`src/rtl/if_id_dual_if.sv`:
```
// Bundle of fetch-side inputs and IF/ID-side outputs for the dual-lane IF/ID register.
interface if_id_dual_if #(
  parameter int CNT_W = 16
);
  logic [31:0]      if_instruction_r_i;
  logic [31:0]      if_instruction_i_i;
  logic [31:0]      if_pc_i;
  logic             if_valid_i;
  logic             hazard_i;
  logic             flush_i;
  logic [31:0]      IF_ID_instruction_r;
  logic [31:0]      IF_ID_instruction_i;
  logic [31:0]      IF_ID_pc;
  logic             IF_ID_valid;
  logic             pc_write_o;
  logic             id_ex_bubble_o;
  logic [CNT_W-1:0] stall_count_o;
  logic [CNT_W-1:0] flush_count_o;

  modport slave (
    input  if_instruction_r_i, if_instruction_i_i, if_pc_i, if_valid_i, hazard_i, flush_i,
    output IF_ID_instruction_r, IF_ID_instruction_i, IF_ID_pc, IF_ID_valid,
           pc_write_o, id_ex_bubble_o, stall_count_o, flush_count_o
  );

  modport master (
    output if_instruction_r_i, if_instruction_i_i, if_pc_i, if_valid_i, hazard_i, flush_i,
    input  IF_ID_instruction_r, IF_ID_instruction_i, IF_ID_pc, IF_ID_valid,
           pc_write_o, id_ex_bubble_o, stall_count_o, flush_count_o
  );
endinterface

```
`src/rtl/if_id_dual_register.sv`:
```
// Dual-lane IF/ID pipeline register with load-use stall, multi-cycle flush squash
// and saturating stall/flush statistics counters.
//
// state  | meaning
// RUN    | normal capture; hazard stalls, flush squashes the current edge
// SQUASH | extra post-flush cycles: lanes forced to NOP, fetch discarded
module if_id_dual_register #(
  parameter logic [31:0] NOP_WORD     = 32'h0000_0000,
  parameter int          FLUSH_CYCLES = 1,
  parameter int          CNT_W        = 16
) (
  input logic         clk,
  input logic         rst_n,
  if_id_dual_if.slave bus
);

  typedef enum logic {RUN, SQUASH} state_t;

  localparam logic [1:0] SQ_RELOAD = 2'(FLUSH_CYCLES - 1);

  state_t           state_q, state_d;
  logic [1:0]       sq_cnt_q, sq_cnt_d;
  logic [31:0]      instr_r_q, instr_r_d;
  logic [31:0]      instr_i_q, instr_i_d;
  logic [31:0]      pc_q, pc_d;
  logic             valid_q, valid_d;
  logic [CNT_W-1:0] stall_cnt_q, stall_cnt_d;
  logic [CNT_W-1:0] flush_cnt_q, flush_cnt_d;
  logic             stall_req;
  logic             bubble;

  always_ff @(posedge clk or negedge rst_n) begin
    if (!rst_n) begin
      state_q     <= RUN;
      sq_cnt_q    <= '0;
      instr_r_q   <= NOP_WORD;
      instr_i_q   <= NOP_WORD;
      pc_q        <= '0;
      valid_q     <= 1'b0;
      stall_cnt_q <= '0;
      flush_cnt_q <= '0;
    end else begin
      state_q     <= state_d;
      sq_cnt_q    <= sq_cnt_d;
      instr_r_q   <= instr_r_d;
      instr_i_q   <= instr_i_d;
      pc_q        <= pc_d;
      valid_q     <= valid_d;
      stall_cnt_q <= stall_cnt_d;
      flush_cnt_q <= flush_cnt_d;
    end
  end

  // rst_n gates the stall so the PC keeps its write enable while held in reset
  assign stall_req = rst_n && (state_q == RUN) && bus.hazard_i && !bus.flush_i;
  assign bubble    = stall_req || (rst_n && (state_q == SQUASH));

  always_comb begin
    state_d     = state_q;
    sq_cnt_d    = sq_cnt_q;
    instr_r_d   = instr_r_q;
    instr_i_d   = instr_i_q;
    pc_d        = pc_q;
    valid_d     = valid_q;
    stall_cnt_d = stall_cnt_q;
    flush_cnt_d = flush_cnt_q;

    unique case (state_q)
      RUN: begin
        if (bus.flush_i) begin
          instr_r_d = NOP_WORD;
          instr_i_d = NOP_WORD;
          valid_d   = 1'b0;
          if (FLUSH_CYCLES > 1) begin
            state_d  = SQUASH;
            sq_cnt_d = SQ_RELOAD;
          end
          if (flush_cnt_q != '1) flush_cnt_d = flush_cnt_q + 1'b1;
        end else if (bus.hazard_i) begin
          if (stall_cnt_q != '1) stall_cnt_d = stall_cnt_q + 1'b1;
        end else begin
          instr_r_d = bus.if_valid_i ? bus.if_instruction_r_i : NOP_WORD;
          instr_i_d = bus.if_valid_i ? bus.if_instruction_i_i : NOP_WORD;
          pc_d      = bus.if_pc_i;
          valid_d   = bus.if_valid_i;
        end
      end
      SQUASH: begin
        instr_r_d = NOP_WORD;
        instr_i_d = NOP_WORD;
        valid_d   = 1'b0;
        if (flush_cnt_q != '1) flush_cnt_d = flush_cnt_q + 1'b1;
        if (bus.flush_i) begin
          if (FLUSH_CYCLES > 1) begin
            sq_cnt_d = SQ_RELOAD;
          end else begin
            state_d  = RUN;
            sq_cnt_d = '0;
          end
        end else begin
          sq_cnt_d = sq_cnt_q - 2'd1;
          if (sq_cnt_q <= 2'd1) state_d = RUN;
        end
      end
      default: begin
        state_d  = RUN;
        sq_cnt_d = '0;
      end
    endcase
  end

  assign bus.IF_ID_instruction_r = instr_r_q;
  assign bus.IF_ID_instruction_i = instr_i_q;
  assign bus.IF_ID_pc            = pc_q;
  assign bus.IF_ID_valid         = valid_q;
  assign bus.pc_write_o          = !stall_req;
  assign bus.id_ex_bubble_o      = bubble;
  assign bus.stall_count_o       = stall_cnt_q;
  assign bus.flush_count_o       = flush_cnt_q;

endmodule

```
`src/flat_wrapper.sv`:
```
// flat-port wrapper written by rule: the top's interface ports become plain ports
module if_id_dual_register_flat 
#(
  parameter logic [31:0] NOP_WORD     = 32'h0000_0000,
  parameter int          FLUSH_CYCLES = 1,
  parameter int          CNT_W        = 16
)
  (clk, rst_n, bus_if_instruction_r_i, bus_if_instruction_i_i, bus_if_pc_i, bus_if_valid_i, bus_hazard_i, bus_flush_i, bus_IF_ID_instruction_r, bus_IF_ID_instruction_i, bus_IF_ID_pc, bus_IF_ID_valid, bus_pc_write_o, bus_id_ex_bubble_o, bus_stall_count_o, bus_flush_count_o);
  if_id_dual_if #(.CNT_W(CNT_W)) bus_i ();
  input logic clk;
  input logic rst_n;
  input wire logic [$bits(bus_i.if_instruction_r_i)-1:0] bus_if_instruction_r_i;
  input wire logic [$bits(bus_i.if_instruction_i_i)-1:0] bus_if_instruction_i_i;
  input wire logic [$bits(bus_i.if_pc_i)-1:0] bus_if_pc_i;
  input wire logic [$bits(bus_i.if_valid_i)-1:0] bus_if_valid_i;
  input wire logic [$bits(bus_i.hazard_i)-1:0] bus_hazard_i;
  input wire logic [$bits(bus_i.flush_i)-1:0] bus_flush_i;
  output wire logic [$bits(bus_i.IF_ID_instruction_r)-1:0] bus_IF_ID_instruction_r;
  output wire logic [$bits(bus_i.IF_ID_instruction_i)-1:0] bus_IF_ID_instruction_i;
  output wire logic [$bits(bus_i.IF_ID_pc)-1:0] bus_IF_ID_pc;
  output wire logic [$bits(bus_i.IF_ID_valid)-1:0] bus_IF_ID_valid;
  output wire logic [$bits(bus_i.pc_write_o)-1:0] bus_pc_write_o;
  output wire logic [$bits(bus_i.id_ex_bubble_o)-1:0] bus_id_ex_bubble_o;
  output wire logic [$bits(bus_i.stall_count_o)-1:0] bus_stall_count_o;
  output wire logic [$bits(bus_i.flush_count_o)-1:0] bus_flush_count_o;
  assign bus_i.if_instruction_r_i = bus_if_instruction_r_i;
  assign bus_i.if_instruction_i_i = bus_if_instruction_i_i;
  assign bus_i.if_pc_i = bus_if_pc_i;
  assign bus_i.if_valid_i = bus_if_valid_i;
  assign bus_i.hazard_i = bus_hazard_i;
  assign bus_i.flush_i = bus_flush_i;
  assign bus_IF_ID_instruction_r = bus_i.IF_ID_instruction_r;
  assign bus_IF_ID_instruction_i = bus_i.IF_ID_instruction_i;
  assign bus_IF_ID_pc = bus_i.IF_ID_pc;
  assign bus_IF_ID_valid = bus_i.IF_ID_valid;
  assign bus_pc_write_o = bus_i.pc_write_o;
  assign bus_id_ex_bubble_o = bus_i.id_ex_bubble_o;
  assign bus_stall_count_o = bus_i.stall_count_o;
  assign bus_flush_count_o = bus_i.flush_count_o;
  if_id_dual_register #(.NOP_WORD(NOP_WORD), .FLUSH_CYCLES(FLUSH_CYCLES), .CNT_W(CNT_W)) u_core (.clk(clk), .rst_n(rst_n), .bus(bus_i));
endmodule
```
`config.mk`:
```
export PLATFORM = ihp-sg13g2
export DESIGN_NAME = if_id_dual_register_flat
export DESIGN_NICKNAME = d
export VERILOG_FILES = /design/src/rtl/if_id_dual_if.sv /design/src/rtl/if_id_dual_register.sv /design/src/flat_wrapper.sv
export SDC_FILE = /design/constraint.sdc
export NUM_CORES = 1
export LEC_CHECK = 0
export BUFFER_PORTS_ARGS = -buffer_cell sg13g2_buf_2
export CORE_MARGIN = 30
export CORE_UTILIZATION = 30
export DETAILED_ROUTE_END_ITERATION = 7
export GPL_TIMING_DRIVEN = 0
export PLACE_DENSITY = 0.65
export SLEW_MARGIN = 20
export SYNTH_ARGS = -nofsm -noshare
export SYNTH_HDL_FRONTEND = slang
export SYNTH_SLANG_ARGS = --single-unit
export TNS_END_PERCENT = 1
```
`constraint.sdc`:
```
create_clock -name clk -period 2 [get_ports clk]
set_input_delay 0.4 -clock clk [delete_from_list [all_inputs] [get_ports clk]]
set_output_delay 0.4 -clock clk [all_outputs]
set_load 0.01 [all_outputs]
```
* Word level (Yosys, flattened, before mapping)
Index checks and enable logic that the tools add are counted.
** Storage, ports and cells
- Flip-flop bits (word level) :: 132
- Input bits :: 101
- Output and inout bits :: 131
- Word-level logic and storage cells :: 46
** Operators by class
- Add/sub/neg operators :: 3
- Magnitude comparators :: 1
- Eq/ne operators :: 4
- Mux-type cells :: 18
- Bitwise operators :: 3
- Reduce and logical (&&, ||, !) cells :: 9
** Operators by type and width (count)
- 32-bit 2-to-1 mux :: 6
- 32-bit one-hot mux with 2 select lines :: 2
- 16-bit by 1-bit adder with 16-bit output, second input constant :: 2
- 16-bit 2-to-1 mux :: 2
- 16-bit inequality test, second input constant :: 2
- 16-bit one-hot mux with 2 select lines :: 1
- 1-bit 2-to-1 mux :: 5
- 1-bit logical AND :: 4
- 4-bit AND reduction :: 1
- 3-bit inequality test, second input constant :: 1
- 1-bit NOT :: 3
- 3-bit AND reduction :: 1
- 2-bit by 1-bit less-or-equal comparator with 1-bit output, second input constant :: 1
- 1-bit logical NOT :: 2
- 2-bit 2-to-1 mux :: 1
- 2-bit inequality test, second input constant :: 1
- 1-bit one-hot mux with 2 select lines :: 1
- 2-bit by 1-bit subtractor with 2-bit output, second input constant :: 1
- 1-bit logical OR :: 1

* Longest topological paths before layout
Gate-level depths: netlist of run 1.
- Depth in word-level cells :: 5
- Depth in mapped cells :: 7
- Gate-level depth less buffers :: 4

* Least setup slack after synthesis of run 1
No wires, ideal clock.
- Kind :: input -> output
- From :: input bus_flush_i
- To :: output bus_id_ex_bubble_o
- Arrival :: 1.065 ns
- Required time :: 1.600 ns
- Setup slack :: 0.535 ns
- Cell stages on the path :: 7
- Buffers on the path :: 3
- Cell sequence :: or2_1 -> nor2_1 -> buf_1 -> buf_2 -> buf_2 -> o21ai_1 -> inv_1
** On the way
- Word-level cells in the longest chain between the ends :: 3
** Ends and longest elaborated chain
- start, declared :: RTL line flat_wrapper.sv:17 : input wire logic [$bits(bus_i.flush_i)-1:0] bus_flush_i;
- 1-bit logical NOT :: RTL line if_id_dual_register.sv:55 : assign stall_req = rst_n && (state_q == RUN) && bus.hazard_i && !bus.flush_i;
- 1-bit logical AND :: RTL line if_id_dual_register.sv:55
- 1-bit logical OR :: RTL line if_id_dual_register.sv:56 : assign bubble = stall_req || (rst_n && (state_q == SQUASH));
- end, declared :: RTL line flat_wrapper.sv:23 : output wire logic [$bits(bus_i.id_ex_bubble_o)-1:0] bus_id_ex_bubble_o;
Every way passes these cells.

* Worst setup path in the final report of run 1
- From :: register u_core.state_q
- To :: output bus_id_ex_bubble_o
** On the way
- Word-level cells in the longest chain between the ends :: 5
- Elaborated cells between the ends (all ways) :: 6
- Classes of those cells :: 1 x bitwise; 5 x reduce/logical
** Ends and longest elaborated chain
- start, declared :: RTL line if_id_dual_register.sv:21 : state_t state_q, state_d;
- start signal, assigned :: RTL line if_id_dual_register.sv:43 : state_q <= state_d;
- 1-bit NOT (no line)
- 1-bit logical AND (3 in a row) :: RTL line if_id_dual_register.sv:55
- 1-bit logical OR (*) :: RTL line if_id_dual_register.sv:56
Every way passes the cells marked *; elsewhere a longest branch is shown, timed or not.

==> qor.log, run 1 <==
[logic_synthesis] sequential element share of the synthesized area 67.02%
[timing] max_slew headroom 86.60%
[cells_and_area] Ant. Diodes 0
[grt] antenna violations before repair 0
[grt] Top Usage Layer GRT Metal2
[critical_path] element type at the critical path end primary output
[die] effective utilization at floorplan 30.34%
[power] power density over the cells 609.5 nW/um^2
[detailed_routing] number of detailed-route iterations in the first pass 4
[power] Net Sw Frac 19.07%
[logic_synthesis] number of cells produced by synthesis 450
[grt] Congestion Overflow GR 0
[grt] global-route wire length before repair 39.77 mm
[run_status] result of the run finished with violations
[cells_and_area] layout net count 879
[cells_and_area] area of all placed cells without fillers 13670 um^2
[timing] RSZ-0062 raised after global routing no
[critical_path] master of the slowest instance on the critical path dfrbpq_2
[critical_path] Largest stage delay, worst path 0.20 ns
[critical_path] data required time at the worst endpoint 1.60 ns
[cells_and_area] final core area utilization 42.98%
[die] count of boundary I/O pins 232
[grt] All-Layer GR Usage 6.343%
[die] area of the die 57290 um^2
[die] tapcells inserted 0
[cells_and_area] commonest non-fill, non-tap cells in the layout buf_2, dfrbpq_1, inv_1
[logic_synthesis] post-synthesis cell type count 28
[clocking] clock transition at the registers of the reported paths 0.03 ns
[clocking] cts bufs inserted 49
[clocking] deepest level of the CTS H-tree 5
[critical_path] R2R depth 8
[clocking] clock tree from TritonCTS built
[cells_and_area] Layout area overhead 41.64%
[power] Int Power 6742 uW
[detailed_routing] remaining number of nets flagged by the antenna check after routing 0
[critical_path] Reg2Reg Setup Slack 0.43 ns
[critical_path] critical path depth 10
[cells_and_area] most frequent standard cell in the layout excluding fill and tap cells buf_2
[run_status] failing checks max-fanout violations
[cells_and_area] share of post-route cells with drive strength above 1 38.59%
[detailed_routing] number of DRC markers in iteration 0 178
[critical_path] critical path cell sequence or2_2 > nor2_2 > buf_8 > buf_2 > buf_8 > buf_4 > buf_8 > o21ai_1 > inv_1 > buf_2
[timing] Slew @ Worst Pin 0.3361 ns
[detailed_routing] detailed-route DRC error count 0
[critical_path] data arrival time of the critical path 1.46 ns
[timing] FMAX 538.2 MHz
[power] leakage power total 1.236 uW
[detailed_routing] total via count in the routed design 4539
[grt] via count of the first global-routing pass 4853
[placed_design] placed wire-length estimate 22.22 mm
[cells_and_area] final std cells w/o fill 780
[logic_synthesis] Netlist Area Pre-Place 9651 um^2
[die] die width 239.4 um
[die] standard cell core area 31810 um^2
[critical_path] Worst Path Buf+Inv 7
[logic_synthesis] Yosys warning total 1
[power] Flop pwr share 49.8%
[worst_hold_path] count of cells along the worst hold path 3
[die] Die Height 239.4 um
[timing] Pins Over Slew Limit 0
[detailed_routing] Routed Wire Length 27.67 mm
[placed_design] PortBufs 231
[placed_design] placed cell areas 12050 um^2
[timing] Worst Setup Slack, final 0.1420 ns
[clocking] clock network latency to the later pin of the worst-skew pair 0.38 ns
[grt] global routing usage on Metal3 10.89%
[grt] GR Metal2 Demand/Resource 14.73%
[clocking] clock sink count 132
[timing] Setup TNS Final 0 ns
[power] power dissipated by switching net loads 1589 uW
[clocking] clock tree root driver cell buf_8
[critical_path] peak fanout along the critical path 8
[critical_path] CP most frequent cell buf_8
[timing] worst setup skew after layout 0.01533 ns
[power] maximum vdd drop 7.803 mV
[placed_design] weighted congestion at the end of routability-driven global placement 0.6071
[die] # rows 47
[critical_path] critical path class reg -> out
[timing] total of endpoints with negative setup slack in the final report 0
[detailed_routing] WL/cell 35.47 um
[critical_path] gate family responsible for the most delay along the worst path buffers and inverters
[worst_hold_path] worst min-delay path category in -> reg
[logic_synthesis] Post-synth top flop dfrbpq_1
[grt] Metal4 usage 0.1429%
[logic_synthesis] net count after synthesis 551
[detailed_routing] vias per cell 5.819
[timing] post-route clock period utilization 92.90%
[power] Gate power share 9.9%
[logic_synthesis] total of flip-flops plus latches after synthesis 132
[timing] final hold violation count 0
[critical_path] crit start category register
[logic_synthesis] mean instance size in the synthesized netlist 21.45 um^2
[timing] fin crit period 1.858 ns
[placed_design] pre-CTS setup slack -0.4470 ns
[power] portion of total power attributed to the clock network 40.3%
[run] max-cap violation count 0
[grt] pin count of the biggest net entering global routing 17
[clocking] clock buffer depth 3
[timing] pins over their fanout limit 1
[placed_design] cell total after placement 723
[layer usage]
| layer | vias to the layer above | routed length (um) |
|---|---|---|
| Metal2 | 2146 | 13570 |
| Metal1 | 2326 | - |
| Metal5 | - | 0 |
| Metal3 | 67 | 13450 |
| Metal4 | 0 | 649 |
[per-stage QoR]
step	total power, uW	hold slack (ns)
floorplan	4492	0.2762
global placement	4985	0.2844
detailed placement	5011	0.2977
CTS	8395	0.1748
global route	8630	0.1475
finish	8332	0.1994
[path summary, 6_finish.rpt]
check | startpoint | to
max in group asynchronous | rst_n | u_core.bus.IF_ID_instruction_r[19]$_DFFE_PN0P_
min in group asynchronous | rst_n | u_core.bus.stall_count_o[6]$_DFFE_PN0P_
hold reg to reg | u_core.sq_cnt_q[1]$_DFFE_PN0P_ | u_core.state_q$_DFF_PN0_
setup / recovery | u_core.state_q$_DFF_PN0_ | bus_id_ex_bubble_o
hold / removal | bus_if_instruction_r_i[14] | u_core.bus.IF_ID_instruction_r[14]$_DFFE_PN0P_
setup reg to reg | u_core.state_q$_DFF_PN0_ | u_core.bus.IF_ID_instruction_i[12]$_DFFE_PN0P_
[final cells by class]
cell class | count | area, um^2
clock buffers | 49 | 1504
plain buffers | 19 | 176.0
fillers | 1894 | 18140
inverters | 76 | 413.7
flip-flops and latches | 132 | 6468
repair buffers | 277 | 2464
multi-input cells | 223 | 2622
clock inverters | 4 | 21.77
[state kept, by name, summed over array words and instances (netlist names)]
signal	cells
u_core.bus.IF_ID_valid	1
u_core.bus.stall_count_o	16
u_core.bus.IF_ID_instruction_r	32
u_core.bus.IF_ID_instruction_i	32
u_core.bus.IF_ID_pc	32
u_core.state_q	1
u_core.bus.flush_count_o	16
u_core.sq_cnt_q	2
[what timing repair did]
action,4_1_cts,5_1_grt
setup endpoints to repair,2,2
pin swaps,2,1
resized for setup,12,2
setup buffers,1,3
hold buffers,0,0
[cell usage after synthesis, types with 2 or more instances]
cell type  instances  area (um^2)
nand2b_1           5        45.36
nor3_1             9        81.65
nor2_1            11        79.83
mux2_1            38        689.5
nor4_2             3        65.32
nor4_1             2        21.77
nor2b_1            2        18.14
o21ai_1            4        36.29
buf_1             10        72.58
nand2_1           16        116.1
buf_2              9        81.65
nand3_1           11        99.79
a21o_1             2        25.40
xnor2_1            9        130.6
inv_1             76        413.7
a22oi_1           65        705.2
a21oi_1           10        90.72
nand4_1           15        163.3
and2_1             9        81.65
and4_1             2        29.03
dfrbpq_1         132         6467
xor2_1             4        58.06
[logic make-up after synthesis]
kind of cell / after synthesis / synth area share (%)
flip-flops: 132 / 67.02
buffers and inverters: 95 / 5.886
AND/OR/NAND/NOR: 91 / 9.102
AO/OA/AOI/OAI: 81 / 8.888
multiplexers: 38 / 7.146
XOR/XNOR: 13 / 1.956
[power groups by stage]
stage	Sequential, uW	Combinational [uW]	Clock, uW
3_3_place_gp	4190	793	0
5_1_grt	4190	918	3520
2_1_floorplan	4220	274	0
4_1_cts	4150	849	3390
3_5_place_dp	4180	835	0
6_report	4150	827	3360
[worst register-to-register path: cells and delay by family, from the launching register on]
kind,cells,stage delay (ns)
AOI/OAI and AO/OA,1,0.11
buffers and inverters,5,0.66
DFF,1,0.20
and+or+nand+nor,2,0.46
(Power assumes the default switching activity.)
==> inputs of run 2 (changes only) <==
==> constraint.sdc (replaced) <==
create_clock -name clk -period 2 [get_ports clk]
set_input_delay 0.1 -clock clk [delete_from_list [all_inputs] [get_ports clk]]
set_output_delay 0.1 -clock clk [all_outputs]
set_load 0.01 [all_outputs]
==> run 2 against run 1 <==
- the run still ends with max-fanout violations unresolved
- core utilization rose by 4.8 points
- sequential share of layout area fell by 4.8 points
- final cell count rose by 12%
- hold slack got worse by 0.11 ns
- clock skew fell by 0.0054 ns
- critical path depth did not move
==> qor.log, run 2 (synthesized netlist as in run 1, its figures left out) <==
[detailed_routing] Max Used Layer Metal4
[detailed_routing] Routed Metal2 length 16.73 mm
[timing] final hold violation count 0
[grt] antenna violations before repair 0
[detailed_routing] Detail Route Metal3 WL 13.94 mm
[clocking] clock tree root driver cell buf_8
[die] # rows 47
[worst_hold_path] worst min-delay path category in -> reg
[run_status] result of the run finished with violations
[detailed_routing] number of DRC markers in iteration 0 272
[critical_path] worst reg2reg path startpoint u_core.state_q$_DFF_PN0_
[worst_hold_path] terminating pin of the worst hold path u_core.bus.IF_ID_instruction_i[22]$_DFFE_PN0P_
[timing] total of endpoints with negative setup slack in the final report 0
[clocking] clock network latency to the later pin of the worst-skew pair 0.37 ns
[critical_path] Reg2Reg Setup Slack 0.40 ns
[cells_and_area] most frequent standard cell in the layout excluding fill and tap cells buf_2
[power] maximum vdd drop 7.804 mV
[detailed_routing] Routed Wire Length 31.53 mm
[timing] Slew @ Worst Pin 0.3423 ns
[worst_hold_path] launch instance of the worst min-delay path bus_if_valid_i
[critical_path] peak fanout along the critical path 8
[die] effective utilization at floorplan 30.34%
[cells_and_area] Ant. Diodes 0
[die] area of the die 57290 um^2
[placed_design] cell total after placement 723
[clocking] clock tree from TritonCTS built
[clocking] Setup Fix Bufs, Post-CTS 0
[detailed_routing] detailed-route DRC error count 0
[critical_path] data arrival time of the critical path 1.70 ns
[timing] Pins Over Slew Limit 0
[grt] All-Layer GR Usage 7.272%
[power] leakage power total 1.181 uW
[detailed_routing] vias per cell 5.851
[timing] Setup TNS Final 0 ns
[grt] global-route wire length before repair 45.55 mm
[die] Die Height 239.4 um
[detailed_routing] number of detailed-route iterations in the first pass 5
[timing] max_slew headroom 86.35%
[clocking] cts bufs inserted 49
[cells_and_area] commonest non-fill, non-tap cells in the layout buf_2, dfrbpq_1, dlygate4sd3_1
[timing] fin crit period 1.799 ns
[die] tapcells inserted 0
[power] power density over the cells 558.9 nW/um^2
[detailed_routing] remaining number of nets flagged by the antenna check after routing 0
[timing] worst setup skew after layout 0.009898 ns
[cells_and_area] Filler Cell Count 1753
[placed_design] weighted congestion at the end of routability-driven global placement 0.6071
[placed_design] PortBufs 231
[clocking] clock sink count 132
[critical_path] element type at the critical path end primary output
[timing] RSZ-0062 raised after global routing no
[detailed_routing] Metal4 routed wirelength 867 um
[critical_path] r2r endpoint u_core.bus.IF_ID_instruction_i[12]$_DFFE_PN0P_
[cells_and_area] Layout area overhead 57.47%
[grt] Congestion Overflow GR 0
[cells_and_area] final std cells w/o fill 874
[placed_design] placed wire-length estimate 22.22 mm
[die] standard cell core area 31810 um^2
[critical_path] critical path class reg -> out
[detailed_routing] WL/cell 36.08 um
[detailed_routing] total via count in the routed design 5114
[clocking] clock transition at the registers of the reported paths 0.02 ns
[worst_hold_path] count of cells along the worst hold path 5
[timing] post-route clock period utilization 89.93%
[run] max-cap violation count 0
[grt] via count of the first global-routing pass 5368
[critical_path] data required time at the worst endpoint 1.90 ns
[timing] pins over their fanout limit 1
[critical_path] crit start category register
[cells_and_area] share of post-route cells with drive strength above 1 34.10%
[die] die width 239.4 um
[run_status] failing checks max-fanout violations
[clocking] clock buffer depth 3
[die] count of boundary I/O pins 232
[clocking] deepest level of the CTS H-tree 5
[cells_and_area] layout net count 973
[timing] FMAX 556.0 MHz
[grt] pin count of the biggest net entering global routing 17
[critical_path] R2R depth 8
run 2: what timing repair did:
action | in CTS | in global routing
hold buffers | 98 | 0
resized for setup | 4 | 2
endpoints found under the setup margin | 2 | 2
endpoints found under the hold margin | 101 | 0
run 2: where the power goes:
part,internal [uW],switching (uW),total (uW)
logic,489,468,958
clock network,2370,1010,3380
registers,3980,180,4160
run 2: area by class of cell:
cell class,instances,area [um^2],share of cell area [%]
inverter,76,413.7,2.722
multi-input combinational,223,2620,17.24
sequential,132,6467,42.55
clock buffer,49,1504,9.897
timing repair buffer,371,4010,26.38
clock inverter,4,21.77,0.1433
buffer,19,161.5,1.063
run 2: critical path, cell delays in order, from the launching register on:
cell      delay (ns)
dfrbpq_1        0.21
or2_1           0.19
nor2_2          0.09
buf_4           0.13
buf_2           0.10
buf_2           0.14
buf_2           0.13
buf_4           0.14
o21ai_1         0.07
inv_1           0.04
buf_2           0.08
run 2: through the flow:
step	instance area, um^2	power [uW]	utilization, %	worst slack [ns]	hold WS [ns]
after floorplan	9651	4492	-	0.9187	0.1813
after global placement	11750	4985	36.93	-0.02992	0.2756
after detailed placement	12050	5011	37.89	0.1330	0.2799
after CTS	15190	8511	47.75	0.007217	0.05517
after global routing	15200	8782	47.78	0.01220	0.07696
final	15200	8494	47.78	0.2014	0.08582
run 2: how the worst max path moves through the flow:
stage,start,endpoint,slack (ns)
floorplan,u_core.bus.stall_count_o[1]$_DFFE_PN0P_,u_core.bus.stall_count_o[9]$_DFFE_PN0P_,0.92
global placement,rst_n,u_core.bus.IF_ID_pc[30]$_DFFE_PN0P_,-0.03
detailed placement,u_core.state_q$_DFF_PN0_,bus_id_ex_bubble_o,0.13
CTS,u_core.state_q$_DFF_PN0_,bus_id_ex_bubble_o,0.007
global route,u_core.state_q$_DFF_PN0_,bus_id_ex_bubble_o,0.01
finish,u_core.state_q$_DFF_PN0_,bus_id_ex_bubble_o,0.20
run 2: per-layer routing:
layer / track usage [%] / up-vias
Metal1: - / 2514
Metal2: 18.37 / 2457
Metal3: 11.39 / 143
Metal5: 0 / -
Metal4: 0.06769 / 0
==> inputs of run 3 (changes only) <==
==> constraint.sdc (replaced) <==
create_clock -name clk -period 1.85 [get_ports clk]
set_input_delay 0.0925 -clock clk [delete_from_list [all_inputs] [get_ports clk]]
set_output_delay 0.0925 -clock clk [all_outputs]
set_load 0.01 [all_outputs]
==> run 3 against run 2 <==
- the flow still finishes with violations (max-fanout violations)
- combinational power is 9% higher
- sequential cell count stayed put
- cell area is 0.26% higher
- clock-buffer cell count stayed put
- sequential share of layout area is 0.11 points lower
- die area stayed put
- largest power group unchanged
- critical endpoint unchanged
- highest routed layer unchanged
==> qor.log, run 3 (synthesized netlist as in run 1, its figures left out) <==
[clocking] deepest level of the CTS H-tree 5
[critical_path] Reg2Reg Setup Slack 0.25 ns
[timing] total of endpoints with negative setup slack in the final report 0
[critical_path] data required time at the worst endpoint 1.76 ns
[detailed_routing] remaining number of nets flagged by the antenna check after routing 0
[die] Die Height 239.4 um
[grt] via count of the first global-routing pass 5368
[critical_path] critical path class reg -> out
[placed_design] pre-CTS setup slack -0.009486 ns
[run] max-cap violation count 0
[timing] Slew @ Worst Pin 0.3321 ns
[timing] worst setup skew after layout 0.01049 ns
[run_status] failing checks max-fanout violations
[critical_path] critical path cell sequence or2_2 > nor2_2 > buf_8 > buf_2 > buf_4 > buf_2 > buf_8 > o21ai_1 > inv_1 > buf_2
[clocking] clock sink count 132
[detailed_routing] WL/cell 36.00 um
[worst_hold_path] worst min-delay path category in -> reg
[critical_path] critical path depth 10
[grt] All-Layer GR Usage 7.272%
[power] maximum vdd drop 8.434 mV
[timing] RSZ-0062 raised after global routing no
[power] leakage power total 1.180 uW
[power] power density over the cells 602.8 nW/um^2
[critical_path] peak fanout along the critical path 8
[clocking] clock tree from TritonCTS built
[timing] FMAX 603.1 MHz
[detailed_routing] vias per cell 5.829
[cells_and_area] Ant. Diodes 0
[die] die width 239.4 um
[placed_design] cell total after placement 723
[worst_hold_path] launch instance of the worst min-delay path bus_if_valid_i
[detailed_routing] total via count in the routed design 5106
[timing] post-route clock period utilization 89.63%
[cells_and_area] layout net count 975
[critical_path] data arrival time of the critical path 1.57 ns
[cells_and_area] Filler Cell Count 1751
[cells_and_area] most frequent standard cell in the layout excluding fill and tap cells buf_2
[cells_and_area] share of post-route cells with drive strength above 1 34.13%
[critical_path] Worst setup endpoint bus_id_ex_bubble_o
[cells_and_area] Layout area overhead 57.89%
[timing] final hold violation count 0
[critical_path] element type at the critical path end primary output
[die] tapcells inserted 0
[critical_path] first element of the critical path u_core.state_q$_DFF_PN0_
[detailed_routing] detailed-route DRC error count 0
[timing] pins over their fanout limit 1
[critical_path] crit start category register
[timing] Pins Over Slew Limit 0
[die] count of boundary I/O pins 232
[timing] fin crit period 1.658 ns
[cells_and_area] final core area utilization 47.90%
[clocking] clock tree root driver cell buf_8
[grt] global-route wire length before repair 45.55 mm
[clocking] clock buffer depth 3
[cells_and_area] multi-input combinational cell area 2622 um^2
[clocking] clock transition at the registers of the reported paths 0.02 ns
[critical_path] worst reg2reg path startpoint u_core.state_q$_DFF_PN0_
[cells_and_area] commonest non-fill, non-tap cells in the layout buf_2, dfrbpq_1, dlygate4sd3_1
[cells_and_area] final std cells w/o fill 876
[critical_path] R2R depth 8
[timing] Worst Setup Slack, final 0.1918 ns
[clocking] cts bufs inserted 49
[die] effective utilization at floorplan 30.34%
[grt] antenna violations before repair 0
[critical_path] Largest stage delay, worst path 0.21 ns
[critical_path] CP most frequent cell buf_2
[critical_path] r2r endpoint u_core.bus.IF_ID_instruction_i[12]$_DFFE_PN0P_
[die] # rows 47
[placed_design] weighted congestion at the end of routability-driven global placement 0.6071
[grt] pin count of the biggest net entering global routing 17
[die] area of the die 57290 um^2
[critical_path] gate family responsible for the most delay along the worst path buffers and inverters
[detailed_routing] number of detailed-route iterations in the first pass 4
[grt] Congestion Overflow GR 0
[placed_design] placed cell areas 12050 um^2
[critical_path] Worst Path Buf+Inv 7
[timing] max_slew headroom 86.76%
[placed_design] placed wire-length estimate 22.22 mm
[clocking] clock network latency to the later pin of the worst-skew pair 0.37 ns
[die] standard cell core area 31810 um^2
[timing] worst hold margin 0.07797 ns
[critical_path] master of the slowest instance on the critical path dfrbpq_1
[cells_and_area] Reg area 6467 um^2
[cells_and_area] area of all placed cells without fillers 15240 um^2
[run_status] result of the run finished with violations
[placed_design] PortBufs 231
[detailed_routing] number of DRC markers in iteration 0 319
[detailed_routing] Routed Wire Length 31.54 mm
run 3: cell count changes in the layout (fill, tap and decap cells not counted), sizes merged:
cell / before / now
buf: 341 / 343
run 3: worst min path at each step:
| stage | endpoint | slack, ns | cells past startpoint |
|---|---|---|---|
| after floorplan | u_core.sq_cnt_q[1]$_DFFE_PN0P_ | 0.17 | 1 |
| after global placement | u_core.bus.IF_ID_instruction_r[11]$_DFFE_PN0P_ | 0.27 | 3 |
| after detailed placement | u_core.bus.IF_ID_instruction_r[6]$_DFFE_PN0P_ | 0.27 | 3 |
| after CTS | u_core.bus.IF_ID_instruction_i[24]$_DFFE_PN0P_ | 0.05 | 5 |
| after global routing | u_core.bus.IF_ID_instruction_i[22]$_DFFE_PN0P_ | 0.07 | 5 |
| final | u_core.bus.IF_ID_instruction_i[22]$_DFFE_PN0P_ | 0.08 | 5 |
run 3: layout make-up:
cell class / instances / area share, %
clock inverters: 4 / 0.1429
plain buffers: 19 / 1.119
flip-flops and latches: 132 / 42.44
multi-input cells: 223 / 17.21
clock buffers: 49 / 9.871
inverters: 76 / 2.715
repair buffers: 373 / 26.51
run 3: per-stage QoR:
| step | total power [uW] | TNS (ns) |
|---|---|---|
| global route | 9498 | 0 |
| finish | 9185 | 0 |
| detailed placement | 5418 | -0.009486 |
| floorplan | 4856 | 0 |
| global placement | 5389 | -15.32 |
| CTS | 9203 | 0 |
run 3: tightest hold or removal path: stages:
cell and delay [ns]:
buf_2 0.06, and2_1 0.07, buf_2 0.09, a22oi_1 0.07, inv_1 0.03
run 3: layer usage:
| metal | GRT usage, % | up-vias | wire (um) |
|---|---|---|---|
| Metal1 | - | 2520 | - |
| Metal3 | 11.39 | 130 | 13950 |
| Metal5 | 0 | - | 0 |
| Metal4 | 0.06769 | 0 | 887 |
| Metal2 | 18.37 | 2456 | 16700 |
run 3: where the power goes:
group	internal [uW]	switching (uW)
sequential	4300	195
combinational	532	507
clock	2570	1090
total	7400	1790
run 3: repair_timing:
item,4_1_cts,5_1_grt
pin swaps,0,2
setup buffers,0,2
hold buffers,98,0
cloned,0,0
setup endpoints to repair,2,2
hold endpoints to repair,102,0
resized for setup,8,2
